==> config.mk <==
export PLATFORM = ihp-sg13g2
export DESIGN_NAME = seg7_scan_driver
export DESIGN_NICKNAME = d
export VERILOG_FILES = /design/src/rtl/seg7_pkg.sv /design/src/rtl/seg7_encode.sv /design/src/rtl/seg7_scan_driver.sv
export SDC_FILE = /design/constraint.sdc
export NUM_CORES = 1
export LEC_CHECK = 0
export ABC_AREA = 1
export ABC_CLOCK_PERIOD_IN_PS = 2000
export BUFFER_PORTS_ARGS = -buffer_cell sg13g2_buf_2
export CAP_MARGIN = 20
export CORE_ASPECT_RATIO = 0.9
export CORE_MARGIN = 20
export CORE_UTILIZATION = 25
export CTS_CLUSTER_DIAMETER = 120
export DETAILED_ROUTE_END_ITERATION = 8
export PLACE_DENSITY = 0.43
export SYNTH_ARGS = -nofsm -noshare
export SYNTH_HDL_FRONTEND = slang
export SYNTH_SLANG_ARGS = --single-unit
==> constraint.sdc <==
create_clock -name clk -period 2 [get_ports clk]
set_clock_uncertainty 0.05 [all_clocks]
set_input_delay 0.3 -clock clk [delete_from_list [all_inputs] [get_ports clk]]
set_output_delay 0.3 -clock clk [all_outputs]
set_load 0.02 [all_outputs]
==> src/rtl/seg7_pkg.sv <==
// rtl/seg7_pkg.sv - segment encodings and digit type for the 7-segment scan driver
// Contents: digit_t (4-bit BCD digit), seg_t ({g,f,e,d,c,b,a}), SEG_0..SEG_9, SEG_DASH, SEG_BLANK.
package seg7_pkg;

  typedef logic [3:0] digit_t;
  typedef logic [6:0] seg_t;

  localparam seg_t SEG_0     = 7'b0111111;
  localparam seg_t SEG_1     = 7'b0000110;
  localparam seg_t SEG_2     = 7'b1011011;
  localparam seg_t SEG_3     = 7'b1001111;
  localparam seg_t SEG_4     = 7'b1100110;
  localparam seg_t SEG_5     = 7'b1101101;
  localparam seg_t SEG_6     = 7'b1111101;
  localparam seg_t SEG_7     = 7'b0000111;
  localparam seg_t SEG_8     = 7'b1111111;
  localparam seg_t SEG_9     = 7'b1101111;
  localparam seg_t SEG_DASH  = 7'b1000000;
  localparam seg_t SEG_BLANK = 7'b0000000;

endpackage

==> src/rtl/seg7_encode.sv <==
// rtl/seg7_encode.sv - combinational BCD digit to 7-segment encoder
// Ports: digit (in, 4) BCD code; seg (out, 7) active-high {g,f,e,d,c,b,a}; codes 10..15 give a dash.
module seg7_encode
  import seg7_pkg::*;
(
  input  logic [3:0] digit,
  output logic [6:0] seg
);

  always_comb begin
    case (digit_t'(digit))
      4'd0:    seg = SEG_0;
      4'd1:    seg = SEG_1;
      4'd2:    seg = SEG_2;
      4'd3:    seg = SEG_3;
      4'd4:    seg = SEG_4;
      4'd5:    seg = SEG_5;
      4'd6:    seg = SEG_6;
      4'd7:    seg = SEG_7;
      4'd8:    seg = SEG_8;
      4'd9:    seg = SEG_9;
      default: seg = SEG_DASH;
    endcase
  end

endmodule

==> src/rtl/seg7_scan_driver.sv <==
// rtl/seg7_scan_driver.sv - multiplexed 7-segment scan driver with frame-synchronous display update
// Ports: clk, rst_n (async active-low); load + bcd_in (4*NUM_DIGITS) request an update;
//        blank_lz enables leading-zero blanking; ready high when no update pending;
//        seg (7) {g,f,e,d,c,b,a} and an (NUM_DIGITS, one-hot) registered outputs.
// Option: define SEG7_DP_EN to add dp_in (NUM_DIGITS) and dp (1) decimal-point handling.
module seg7_scan_driver
  import seg7_pkg::*;
#(
  parameter int NUM_DIGITS     = 4,
  parameter int PRESCALE       = 1000,
  parameter int SEG_ACTIVE_LOW = 0
) (
  input  logic                    clk,
  input  logic                    rst_n,
  input  logic                    load,
  input  logic [4*NUM_DIGITS-1:0] bcd_in,
  input  logic                    blank_lz,
`ifdef SEG7_DP_EN
  input  logic [NUM_DIGITS-1:0]   dp_in,
  output logic                    dp,
`endif
  output logic                    ready,
  output logic [6:0]              seg,
  output logic [NUM_DIGITS-1:0]   an
);

  localparam int   CNT_W = $clog2(PRESCALE);
  localparam int   IDX_W = (NUM_DIGITS > 1) ? $clog2(NUM_DIGITS) : 1;
  localparam logic INV   = (SEG_ACTIVE_LOW != 0);

  logic [CNT_W-1:0]        cnt_q, cnt_d;
  logic [IDX_W-1:0]        idx_q, idx_d;
  logic [4*NUM_DIGITS-1:0] disp_q, disp_d;
  logic [4*NUM_DIGITS-1:0] shadow_q, shadow_d;
  logic                    pending_q, pending_d;
  logic [6:0]              seg_q, seg_d;
  logic [NUM_DIGITS-1:0]   an_q, an_d;

  logic                    tick;
  logic                    frame_end;
  logic [NUM_DIGITS-1:0]   lz;
  logic                    lz_run;
  digit_t                  sel_digit;
  logic                    sel_lz;
  logic [6:0]              enc_seg;

`ifdef SEG7_DP_EN
  logic [NUM_DIGITS-1:0]   dp_disp_q, dp_disp_d;
  logic [NUM_DIGITS-1:0]   dp_shadow_q, dp_shadow_d;
  logic                    dp_q, dp_d;
  logic                    sel_dp;
`endif

  assign tick      = (cnt_q == CNT_W'(PRESCALE - 1));
  assign frame_end = tick && (idx_q == IDX_W'(NUM_DIGITS - 1));

  // Prescaler and digit index.
  always_comb begin
    cnt_d = tick ? '0 : cnt_q + 1'b1;
    idx_d = idx_q;
    if (tick) begin
      idx_d = (idx_q == IDX_W'(NUM_DIGITS - 1)) ? '0 : idx_q + 1'b1;
    end
  end

  // Updates land only on the frame boundary so a frame never mixes values.
  // A load on the boundary itself bypasses the shadow entirely.
  always_comb begin
    disp_d    = disp_q;
    shadow_d  = shadow_q;
    pending_d = pending_q;
`ifdef SEG7_DP_EN
    dp_disp_d   = dp_disp_q;
    dp_shadow_d = dp_shadow_q;
`endif
    if (frame_end) begin
      if (load) begin
        disp_d = bcd_in;
`ifdef SEG7_DP_EN
        dp_disp_d = dp_in;
`endif
      end else if (pending_q) begin
        disp_d = shadow_q;
`ifdef SEG7_DP_EN
        dp_disp_d = dp_shadow_q;
`endif
      end
      pending_d = 1'b0;
    end else if (load) begin
      shadow_d  = bcd_in;
      pending_d = 1'b1;
`ifdef SEG7_DP_EN
      dp_shadow_d = dp_in;
`endif
    end
  end

  // Leading-zero mask: a digit is blankable if it and every higher digit
  // is zero. Digit 0 always shows so a zero value still reads "0".
  always_comb begin
    lz     = '0;
    lz_run = 1'b1;
    for (int i = NUM_DIGITS - 1; i >= 0; i--) begin
      lz_run = lz_run && (disp_q[i*4 +: 4] == 4'd0);
      lz[i]  = lz_run && (i != 0);
    end
  end

  // Select the digit under the current index.
  always_comb begin
    sel_digit = '0;
    sel_lz    = 1'b0;
`ifdef SEG7_DP_EN
    sel_dp    = 1'b0;
`endif
    for (int i = 0; i < NUM_DIGITS; i++) begin
      if (idx_q == IDX_W'(i)) begin
        sel_digit = disp_q[i*4 +: 4];
        sel_lz    = lz[i];
`ifdef SEG7_DP_EN
        sel_dp    = dp_disp_q[i];
`endif
      end
    end
  end

  seg7_encode u_encode (
    .digit (sel_digit),
    .seg   (enc_seg)
  );

  always_comb begin
    seg_d = (blank_lz && sel_lz) ? SEG_BLANK : enc_seg;
    an_d  = '0;
    for (int i = 0; i < NUM_DIGITS; i++) begin
      an_d[i] = (idx_q == IDX_W'(i));
    end
`ifdef SEG7_DP_EN
    // Decimal point is independent of blanking.
    dp_d = sel_dp;
`endif
  end

  always_ff @(posedge clk or negedge rst_n) begin
    if (!rst_n) begin
      cnt_q     <= '0;
      idx_q     <= '0;
      disp_q    <= '0;
      shadow_q  <= '0;
      pending_q <= 1'b0;
      seg_q     <= '0;
      an_q      <= '0;
`ifdef SEG7_DP_EN
      dp_disp_q   <= '0;
      dp_shadow_q <= '0;
      dp_q        <= 1'b0;
`endif
    end else begin
      cnt_q     <= cnt_d;
      idx_q     <= idx_d;
      disp_q    <= disp_d;
      shadow_q  <= shadow_d;
      pending_q <= pending_d;
      seg_q     <= seg_d;
      an_q      <= an_d;
`ifdef SEG7_DP_EN
      dp_disp_q   <= dp_disp_d;
      dp_shadow_q <= dp_shadow_d;
      dp_q        <= dp_d;
`endif
    end
  end

  assign ready = ~pending_q;
  assign seg   = INV ? ~seg_q : seg_q;
  assign an    = INV ? ~an_q : an_q;
`ifdef SEG7_DP_EN
  assign dp    = INV ? ~dp_q : dp_q;
`endif

endmodule
==> results of run 1 <==
[final cells by class]
cell class,instances,area [sq um],area share
timing repair buffer,57,469.9,0.08573
inverter,24,136.1,0.02483
multi-input combinational,217,1920,0.3502
clock buffer,9,212.3,0.03873
sequential,56,2743,0.5005
[state kept, by name (all words and copies together) (netlist names)]
signal,count
seg,7
disp_q,16
idx_q,2
an,4
cnt_q,10
pending_q,1
shadow_q,16
[worst min-delay path by stage]
stage,startpoint,end,slack (ns),depth (start not counted)
floorplan,cnt_q[0],cnt_q[0],0.21,1
finish,shadow_q[11],shadow_q[11],0.24,2
detailed placement,shadow_q[10],shadow_q[10],0.23,2
global placement,cnt_q[2],cnt_q[2],0.22,2
CTS,shadow_q[10],shadow_q[10],0.24,2
global route,bcd_in[8],shadow_q[8],0.24,3
[metrics by stage]
stage	cell area, sq um	power [W]	hold WS [ns]	util
5_1_grt	5481	0.002272	0.2438	0.2894
3_3_place_gp	5269	0.001621	0.2233	0.2782
6_report	5481	0.002200	0.2354	0.2894
2_1_floorplan	4897	0.001576	0.2089	-
4_1_cts	5481	0.002226	0.2375	0.2894
3_5_place_dp	5269	0.001620	0.2279	0.2782
[metal layers]
metal   global-route usage  vias to the layer above  routed length [um]
Metal3             0.06662                        4                4270
Metal1                   -                     1142                   -
Metal2             0.08465                      891                4156
Metal5                   0                        -                   0
Metal4                   0                        0                  10
[synth_stat cells, types with 3 or more instances]
library cell | instances | area, sq um
a21oi_1 | 7 | 63.50
buf_1 | 9 | 65.32
dfrbpq_1 | 56 | 2743
inv_1 | 23 | 125.2
mux2_1 | 16 | 290.3
nand2_1 | 91 | 660.4
nand2_2 | 3 | 32.66
nand2b_1 | 4 | 36.29
nand3_1 | 45 | 408.2
nor2_1 | 30 | 217.7
nor2b_1 | 6 | 54.43
nor3_1 | 6 | 54.43
o21ai_1 | 3 | 27.22
[worst register-to-register path, delay by kind of cell, from the launching register on]
kind          cells  stage delay [ns]
buf+inv           2             0.35
flops             1             0.21
simple gates      5             0.64
[power breakdown]
group           total, W  switching [W]  internal (W)
Clock           0.000595       0.000262      0.000331
Combinational  0.0000878      0.0000457     0.0000421
Sequential       0.00152     0.00000793       0.00151
Total            0.00220       0.000316       0.00188
[logic make-up after synthesis]
logic type,after synthesis,synth area share
simple gates,189,0.3083
flops,56,0.5602
compound gates,10,0.01853
buf+inv,36,0.04780
xor+xnor,2,0.005928
mux,16,0.05928
==> impl_metrics.toml, run 1 <==
[clock_tree]
cts_tree = "built"
cts-hold-fix-buffers = 0
cts_setup_buffers = 0
cts_buffer_depth = 2
ctsHtreeMaxLevel = 3
cts-root-buf = "buf_8"
ctsResizeCount = 0
insertion_delay_ns = 0.18
clock_sinks = 56
clkTransAtPathRegs_ns = 0.03
numCtsBuffers = 9

[worst_setup_path]
cpPeakStageDelay_ns = 0.22
cp_max_fo = 8
cp-start-kind = "flop"
crit_slowest_cell = "nand3_1"
crit_path_end_kind = "flop"
crit_type = "reg2reg"
worstRegToRegCells = 7
cpLargestDelayFamily = "simple AND/OR/NAND/NOR gates"
worstPathArrival_ns = 1.38
critical_path_depth = 7
cp.required_ns = 2.01
worstReg2RegEnd = "shadow_q[1]"
crit-reg2reg-launch = "cnt_q[0]"
path_buf_inv = 2
path_cells = "nand3_1, nor3_2, nand2_2, buf_1, buf_1, nand3_1, nand2_1"
setup.worst_path.start = "cnt_q[0]"
endpoint = "shadow_q[1]"
ff2ff_setup_slack_ns = 0.63

[global_route]
grt_pass1_vias = 2306
grt_pass1_wl_mm = 13.66
grt.total_usage = 0.03727
grt_overflow = 0
antenna_found_initial = 0
grt_max_degree = 9

[placed_design]
portBuffers = 31
place_ws_ns = 0.6116
place_hpwl_mm = 6.540
placedCellCount = 354
gp_congestion = 0.5010

[drt]
routed_wl_mm = 8.436
wire_per_inst_um = 23.24
via_per_inst = 5.612
dr.pass1.iters = 4
route.vias.total = 2037
drc = 0
final_antenna_net_count = 0
dr.first_iter.drc_count = 70

[power_and_ir_drop]
total_leakage_power_nw = 851.5
ir_drop_uv = 5086
p_per_area_nw_per_um2 = 401.3

[run]
maxCapViolCount = 0

[synthesis]
synth-main-ff-cell = "dfrbpq_1"
ys_seq_area_frac = 0.5602
ys_seq_elements = 56
synth_area_sq_um = 4897
synth_nets = 329
ys_types = 21
syn-instance-count = 309
ys.warnings.count = 1
avgSynthCellArea_sq_um = 15.85

[run_status]
status = "finished, final reports clean"

[final_layout]
antenna_cells = 0
final_layout_size_suffix_gt1_frac = 0.1240
layout_commonest_cell = "nand2_1"
syn2layout_area_growth_pct = 11.93
final_cell_mix = "nand2_1 (91), dfrbpq_1 (56), nand3_1 (45)"
fillers = 1331
instances_no_fill = 363
finalNetCount = 385

[timing]
rsz0062_at_grt = "no"
setup_viol = 0
fin_crit_ns = 1.367
fin_crit_sh = 0.6837
fin_ws_ns = 0.6325
drv_fanout = 0
max_freq_mhz = 731.3
slew_violations = 0
maxSlewHeadroom = 0.8766
worstMarginPinSlew_ns = 0.3095
tns_ns = 0
hold_viol_final = 0

[die]
die_x_um = 187.5
boundaryPins = 32
core_sq_um = 18940
tap_cells = 0
start_util = 0.2586
die_area_sq_um = 32400
fp.dieH_um = 172.8
rows = 34

[worst_hold_path]
hold_class = "reg2reg"
No activity file was read; power rests on OpenSTA's default activity.
==> inputs of run 2 (changes only) <==
--- a/config.mk
+++ b/config.mk
@@ -5,8 +5,8 @@
 export SDC_FILE = /design/constraint.sdc
 export NUM_CORES = 1
 export LEC_CHECK = 0
-export ABC_AREA = 1
-export ABC_CLOCK_PERIOD_IN_PS = 2000
+export ABC_AREA = 0
+export ABC_CLOCK_PERIOD_IN_PS = 1200
 export BUFFER_PORTS_ARGS = -buffer_cell sg13g2_buf_2
 export CAP_MARGIN = 20
 export CORE_ASPECT_RATIO = 0.9
@@ -14,7 +14,7 @@
 export CORE_UTILIZATION = 25
 export CTS_CLUSTER_DIAMETER = 120
 export DETAILED_ROUTE_END_ITERATION = 8
-export PLACE_DENSITY = 0.43
+export PLACE_DENSITY = 0.44
 export SYNTH_ARGS = -nofsm -noshare
 export SYNTH_HDL_FRONTEND = slang
 export SYNTH_SLANG_ARGS = --single-unit
==> constraint.sdc (replaced) <==
create_clock -name clk -period 1.2 [get_ports clk]
set_clock_uncertainty 0.05 [all_clocks]
set_input_delay 0.18 -clock clk [delete_from_list [all_inputs] [get_ports clk]]
set_output_delay 0.18 -clock clk [all_outputs]
set_load 0.02 [all_outputs]
==> run 2 against run 1 <==
Global-route usage is 0.15 points lower. First-iteration DRC count is 36% lower. Critical path depth is 2 lower. Critical endpoint is now disp_q[2]. Die area is 2.2% lower. The run now ends with negative setup slack unresolved.
==> impl_metrics.toml, run 2 <==
[timing]
holdWs_ns = 0.1536
slew_violations = 0
rsz0062_at_grt = "yes"
maxSlewHeadroom = 0.9193
fin_ws_ns = -0.008220
fin_crit_sh = 1.007
worstMarginPinSlew_ns = 0.2024
tns_ns = -0.01595
hold_viol_final = 0
fin_crit_ns = 1.208
drv_fanout = 0
max_freq_mhz = 827.7
setup_viol = 4

[run_status]
violations = "negative setup slack"
status = "finished, violations left"

[global_route]
grtUsagemetal3 = 0.06509
grtUsagemetal2 = 0.07917
antenna_found_initial = 0
grt_util_metal4 = 0
grt_pass1_wl_mm = 12.39
grt_max_degree = 9
grt.total_usage = 0.03575
busiest_layer = "Metal2"
grt_overflow = 0
grt_pass1_vias = 1948

[worst_setup_path]
crit_path_end_kind = "flop"
worstPathArrival_ns = 1.22
crit_type = "reg2reg"
crit_slowest_cell = "nor4_2"
ff2ff_setup_slack_ns = -0.008
worstReg2RegEnd = "disp_q[2]"
cp.required_ns = 1.21
path_cells = "nand4_1, nor4_2, and3_2, buf_8, mux2_2"
cpPeakStageDelay_ns = 0.22
cp-start-kind = "flop"
crit-reg2reg-launch = "cnt_q[8]"
worstRegToRegCells = 5
cp_max_fo = 8

[placed_design]
portBuffers = 31
placedCellCount = 261
gp_congestion = 0.4808
place_ws_ns = -0.04135
place_hpwl_mm = 6.109

[die]
core_sq_um = 18080
die_x_um = 185.5
fp.dieH_um = 170.9
tap_cells = 0
rows = 33
start_util = 0.2633
boundaryPins = 32
die_area_sq_um = 31700

[final_layout]
finalNetCount = 297
layout_commonest_cell = "dfrbpq_1"
antenna_cells = 0
top_regs = "disp_q x16, shadow_q x16, cnt_q x10"
syn2layout_area_growth_pct = 17.26
final_cell_mix = "dfrbpq_1 (51), mux2_1 (44), buf_2 (40)"
instances_no_fill = 282
final_layout_size_suffix_gt1_frac = 0.2482

[power_and_ir_drop]
total_leakage_power_nw = 813.6
power.total_w = 0.003777
p_per_area_nw_per_um2 = 676.6
ir_drop_uv = 5499

[synthesis]
synth_compound_area_frac = 0.03467
synth-main-ff-cell = "dfrbpq_1"
ys_types = 30
yosys.area_share.xor_xnor = 0.03049
muxShareOfSynthArea = 0.2248
ys_seq_elements = 56
synth_comb_area_leader = "multiplexers"
synth-simple-area-share = 0.08727
synth.top_cell.area_share = 0.5762
ys_seq_area_frac = 0.5762
synth_top_area_cell = "dfrbpq_1"
synth_nets = 219
syn-instance-count = 199
ys.warnings.count = 1
avgSynthCellArea_sq_um = 23.92
synth_area_sq_um = 4761
synthMostInstantiatedCell = "dfrbpq_1"
yosys-top-cells-count = "dfrbpq_1 (56), mux2_1 (44), nor2_1 (10), nand2_1 (8)"
synth.area.top_cells = "dfrbpq_1 (58%), mux2_1 (17%), mux4_1 (3.2%), mux2_2 (2.5%), buf_16 (1.9%)"

[clock_tree]
cts_buffer_depth = 2
insertion_delay_ns = 0.17
numCtsBuffers = 9
clkTransAtPathRegs_ns = 0.03
cts_tree = "built"
cts-root-buf = "buf_8"
clock_sinks = 56
ctsHtreeMaxLevel = 3

[worst_hold_path]
hold_class = "in2reg"
worstHoldStart = "bcd_in[2]"
hold_path_depth = 2
whs_endpoint = "shadow_q[2]"

[drt]
drc = 0
route.vias.total = 1659
routed_wl_mm = 7.883
final_antenna_net_count = 0
dr.first_iter.drc_count = 45
wire_per_inst_um = 27.95
dr.pass1.iters = 2
via_per_inst = 5.883

[run]
maxCapViolCount = 0
==> run 2: changes by cell type after synthesis, moves of 5 or more <==
cell	delta
nand2_1	-83
nand3_1	-41
mux2_1	+28
nor2_1	-20
inv_1	-16
mux2_2	+6
nor3_1	-5
xor2_1	+5
==> run 2: metal layers <==
metal	wire, um	part of all wire	up-vias
Metal1	-	-	911
Metal2	3990	0.51	742
Metal3	3855	0.49	6
Metal4	37	0.0047	0
Metal5	0	0	-
==> run 2: worst max path at each step <==
stage / startpoint / to / slack, ns / depth (start not counted)
finish: cnt_q[8] / disp_q[2] / -0.008 / 5
CTS: cnt_q[8] / disp_q[0] / 0.003 / 5
global route: cnt_q[8] / disp_q[2] / -0.05 / 5
floorplan: cnt_q[8] / disp_q[10] / -0.1 / 6
detailed placement: idx_q[1] / seg[3] / -0.04 / 4
global placement: idx_q[0] / seg[3] / 0.009 / 5
==> run 2: through the flow <==
| step | area, sq um | utilization |
|---|---|---|
| finish | 5583 | 0.3088 |
| global route | 5583 | 0.3088 |
| CTS | 5550 | 0.3069 |
| detailed placement | 5258 | 0.2908 |
| global placement | 5258 | 0.2908 |
| floorplan | 4765 | - |
==> run 2: where the power goes <==
| part | total (W) | internal (W) | switching [W] |
|---|---|---|---|
| clock network | 0.00108 | 0.000619 | 0.000459 |
| logic | 0.000165 | 0.0000978 | 0.0000673 |
| registers | 0.00253 | 0.00252 | 0.0000152 |
==> run 2: final cells by class <==
cell class	instances	area, sq um
Fill cell	1185	12500
Sequential cell	56	2752
Multi-Input combinational cell	126	1809
Timing Repair Buffer	77	720.3
Clock buffer	16	263.1
Inverter	7	38.10
==> run 2: cell families (layout without fill, tap and decap cells) <==
kind of cell / after synthesis / count (layout)
buf+inv: 17 / 100
compound gates: 17 / 17
simple gates: 45 / 45
mux: 54 / 54
flops: 56 / 56
xor+xnor: 10 / 10
==> run 2: timing repair <==
action / 4_1_cts / 5_1_grt
setup buffers: 3 / 2
gates resized for setup: 4 / 3
pin swaps: 0 / 1
hold buffers: 0 / 0
endpoints found under the setup margin: 25 / 35
==> run 2: worst max-delay path, delay by kind of cell (launching register included) <==
kind / cells / cell delay (ns)
muxes: 1 / 0.17
and+or+nand+nor: 3 / 0.58
buffers and inverters: 1 / 0.11
DFF: 1 / 0.18
==> inputs of run 3 (changes only) <==
--- a/config.mk
+++ b/config.mk
@@ -12,6 +12,7 @@
 export CORE_ASPECT_RATIO = 0.9
 export CORE_MARGIN = 20
 export CORE_UTILIZATION = 25
+export CTS_BUF_LIST = sg13g2_buf_4
 export CTS_CLUSTER_DIAMETER = 120
 export DETAILED_ROUTE_END_ITERATION = 8
 export PLACE_DENSITY = 0.44
==> run 3 against run 2 <==
The run still ends with negative setup slack unresolved. Worst setup slack improved by 0.0035 ns. Worst hold slack got worse by 0.064 ns. Final cell count unchanged. Via count increased by 0.42%. First-iteration DRC count increased by 58%. Critical path depth unchanged. Clock power decreased by 34%. Wire length increased by 0.28%. Sequential power about the same. Combinational power about the same. Final area decreased by 1.6%. Largest cell class unchanged. Largest power group unchanged.
==> impl_metrics.toml, run 3 (synthesized netlist as in run 2, its figures left out) <==
[worst_setup_path]
worstReg2RegEnd = "disp_q[2]"
cp.required_ns = 1.27
crit-reg2reg-launch = "cnt_q[8]"
crit_path_end_kind = "flop"
cp_max_fo = 8
worstPathArrival_ns = 1.28
ff2ff_setup_slack_ns = -0.005
cp-start-kind = "flop"
crit_type = "reg2reg"
worstRegToRegCells = 5

[drt]
wire_per_inst_um = 28.03
via_per_inst = 5.908
route.vias.total = 1666
final_antenna_net_count = 0
dr.pass1.iters = 4
routed_wl_mm = 7.905
dr.first_iter.drc_count = 71
drc = 0

[die]
die_area_sq_um = 31700
boundaryPins = 32
start_util = 0.2633
die_x_um = 185.5
fp.dieH_um = 170.9
rows = 33
core_sq_um = 18080
tap_cells = 0

[power_and_ir_drop]
switching_share = 0.1472
power_frac_comb = 0.049
ir_drop_uv = 4714
p_sw_w = 0.0005005
p_int_w = 0.002899
p_clk_frac = 0.210
total_leakage_power_nw = 815.0
seqPwrFrac = 0.741
p_per_area_nw_per_um2 = 618.9

[worst_hold_path]
hold_class = "in2reg"
hold_path_depth = 2
worstHoldStart = "bcd_in[2]"
whs_endpoint = "shadow_q[2]"

[final_layout]
top_regs = "disp_q x16, shadow_q x16, cnt_q x10"
antenna_cells = 0
final_cell_mix = "dfrbpq_1 (52), mux2_1 (44), buf_2 (41)"
instances_no_fill = 282
ff_latch_area_sq_um = 2751
multiInputGateArea_sq_um = 1813
final_layout_size_suffix_gt1_frac = 0.2553
fillers = 1193
syn2layout_area_growth_pct = 15.40
finalNetCount = 297
layout_commonest_cell = "dfrbpq_1"
fin_util = 0.3038

[global_route]
antenna_found_initial = 0
grt_util_metal4 = 0
grt_pass1_vias = 1946
grtUsagemetal3 = 0.06542
grt_overflow = 0
grt_pass1_wl_mm = 12.35
busiest_layer = "Metal2"
grtUsagemetal2 = 0.07802
grt.total_usage = 0.03559
grt_max_degree = 9

[timing]
tns_ns = -0.004770
slew_violations = 0
fin_ws_ns = -0.004770
worstMarginPinSlew_ns = 0.2037
max_freq_mhz = 830.0
hold_viol_final = 0
rsz0062_at_grt = "yes"
fin_crit_sh = 1.004
fin_crit_ns = 1.205
drv_fanout = 0
maxSlewHeadroom = 0.9188
holdWs_ns = 0.08924
setup_viol = 1

[clock_tree]
cts-root-buf = "buf_4"
clock_sinks = 56
numCtsBuffers = 9
insertion_delay_ns = 0.24
ctsHtreeMaxLevel = 3
clkTransAtPathRegs_ns = 0.05
cts_buffer_depth = 2
cts_tree = "built"

[placed_design]
placedCellCount = 261
portBuffers = 31
gp_congestion = 0.4808
place_hpwl_mm = 6.109

[run_status]
status = "finished, violations left"
violations = "negative setup slack"

[run]
maxCapViolCount = 0
run 3: cell types whose count changed in the layout (fill, tap and decap cells not counted), moves of 6 or more:
cell / before / now
buf_4: 1 / 10
inv_1: 7 / 13
buf_1: 38 / 30
buf_8: 14 / 5
run 3: how the worst max path moves through the flow:
stage	startpoint	endpoint	slack (ns)	cells past startpoint
after floorplan	cnt_q[8]	disp_q[10]	-0.1	6
after global placement	idx_q[0]	seg[3]	0.009	5
after detailed placement	idx_q[1]	seg[3]	-0.04	4
after CTS	cnt_q[8]	disp_q[2]	-0.01	5
after global routing	cnt_q[8]	disp_q[2]	-0.06	5
final	cnt_q[8]	disp_q[2]	-0.005	5
run 3: power groups by stage:
stage | Combinational [W] | Sequential (W) | Clock, W
floorplan | 0.0000945 | 0.00255 | 0
global placement | 0.000167 | 0.00256 | 0
detailed placement | 0.000169 | 0.00256 | 0
CTS | 0.000169 | 0.00252 | 0.000744
global route | 0.000185 | 0.00252 | 0.000803
finish | 0.000165 | 0.00252 | 0.000714
run 3: area by class of cell:
type,count,area share
clock buffers,9,0.02378
flip-flops and latches,56,0.5007
inverters,7,0.007266
clock inverters,7,0.006935
repair buffers,77,0.1314
multi-input cells,126,0.3299
run 3: metrics by stage:
stage               area, sq um  worst slack [ns]  total power, W
detailed placement         5258          -0.04135        0.002725
finish                     5494         -0.004770        0.003400
global route               5494          -0.06396        0.003509
floorplan                  4765          -0.09502        0.002648
global placement           5258          0.009447        0.002723
CTS                        5456          -0.01021        0.003434
run 3: worst max-delay path: stages, from the launching register on:
cell	delay [ns]
dfrbpq_1	0.19
nand4_1	0.14
nor4_2	0.21
and3_2	0.22
buf_8	0.11
mux2_2	0.17
run 3: layer usage:
layer	vias to the layer above	share of wire	wire [um]
Metal5	-	0	0
Metal4	0	0.010	80
Metal3	16	0.49	3902
Metal2	737	0.50	3923
Metal1	913	-	-
run 3: repair_timing:
action | in CTS | in global routing
pin swaps | 1 | 1
resized for setup | 4 | 5
setup buffers | 3 | 2
hold buffers | 0 | 0
cloned | 0 | 0
endpoints found under the setup margin | 33 | 35
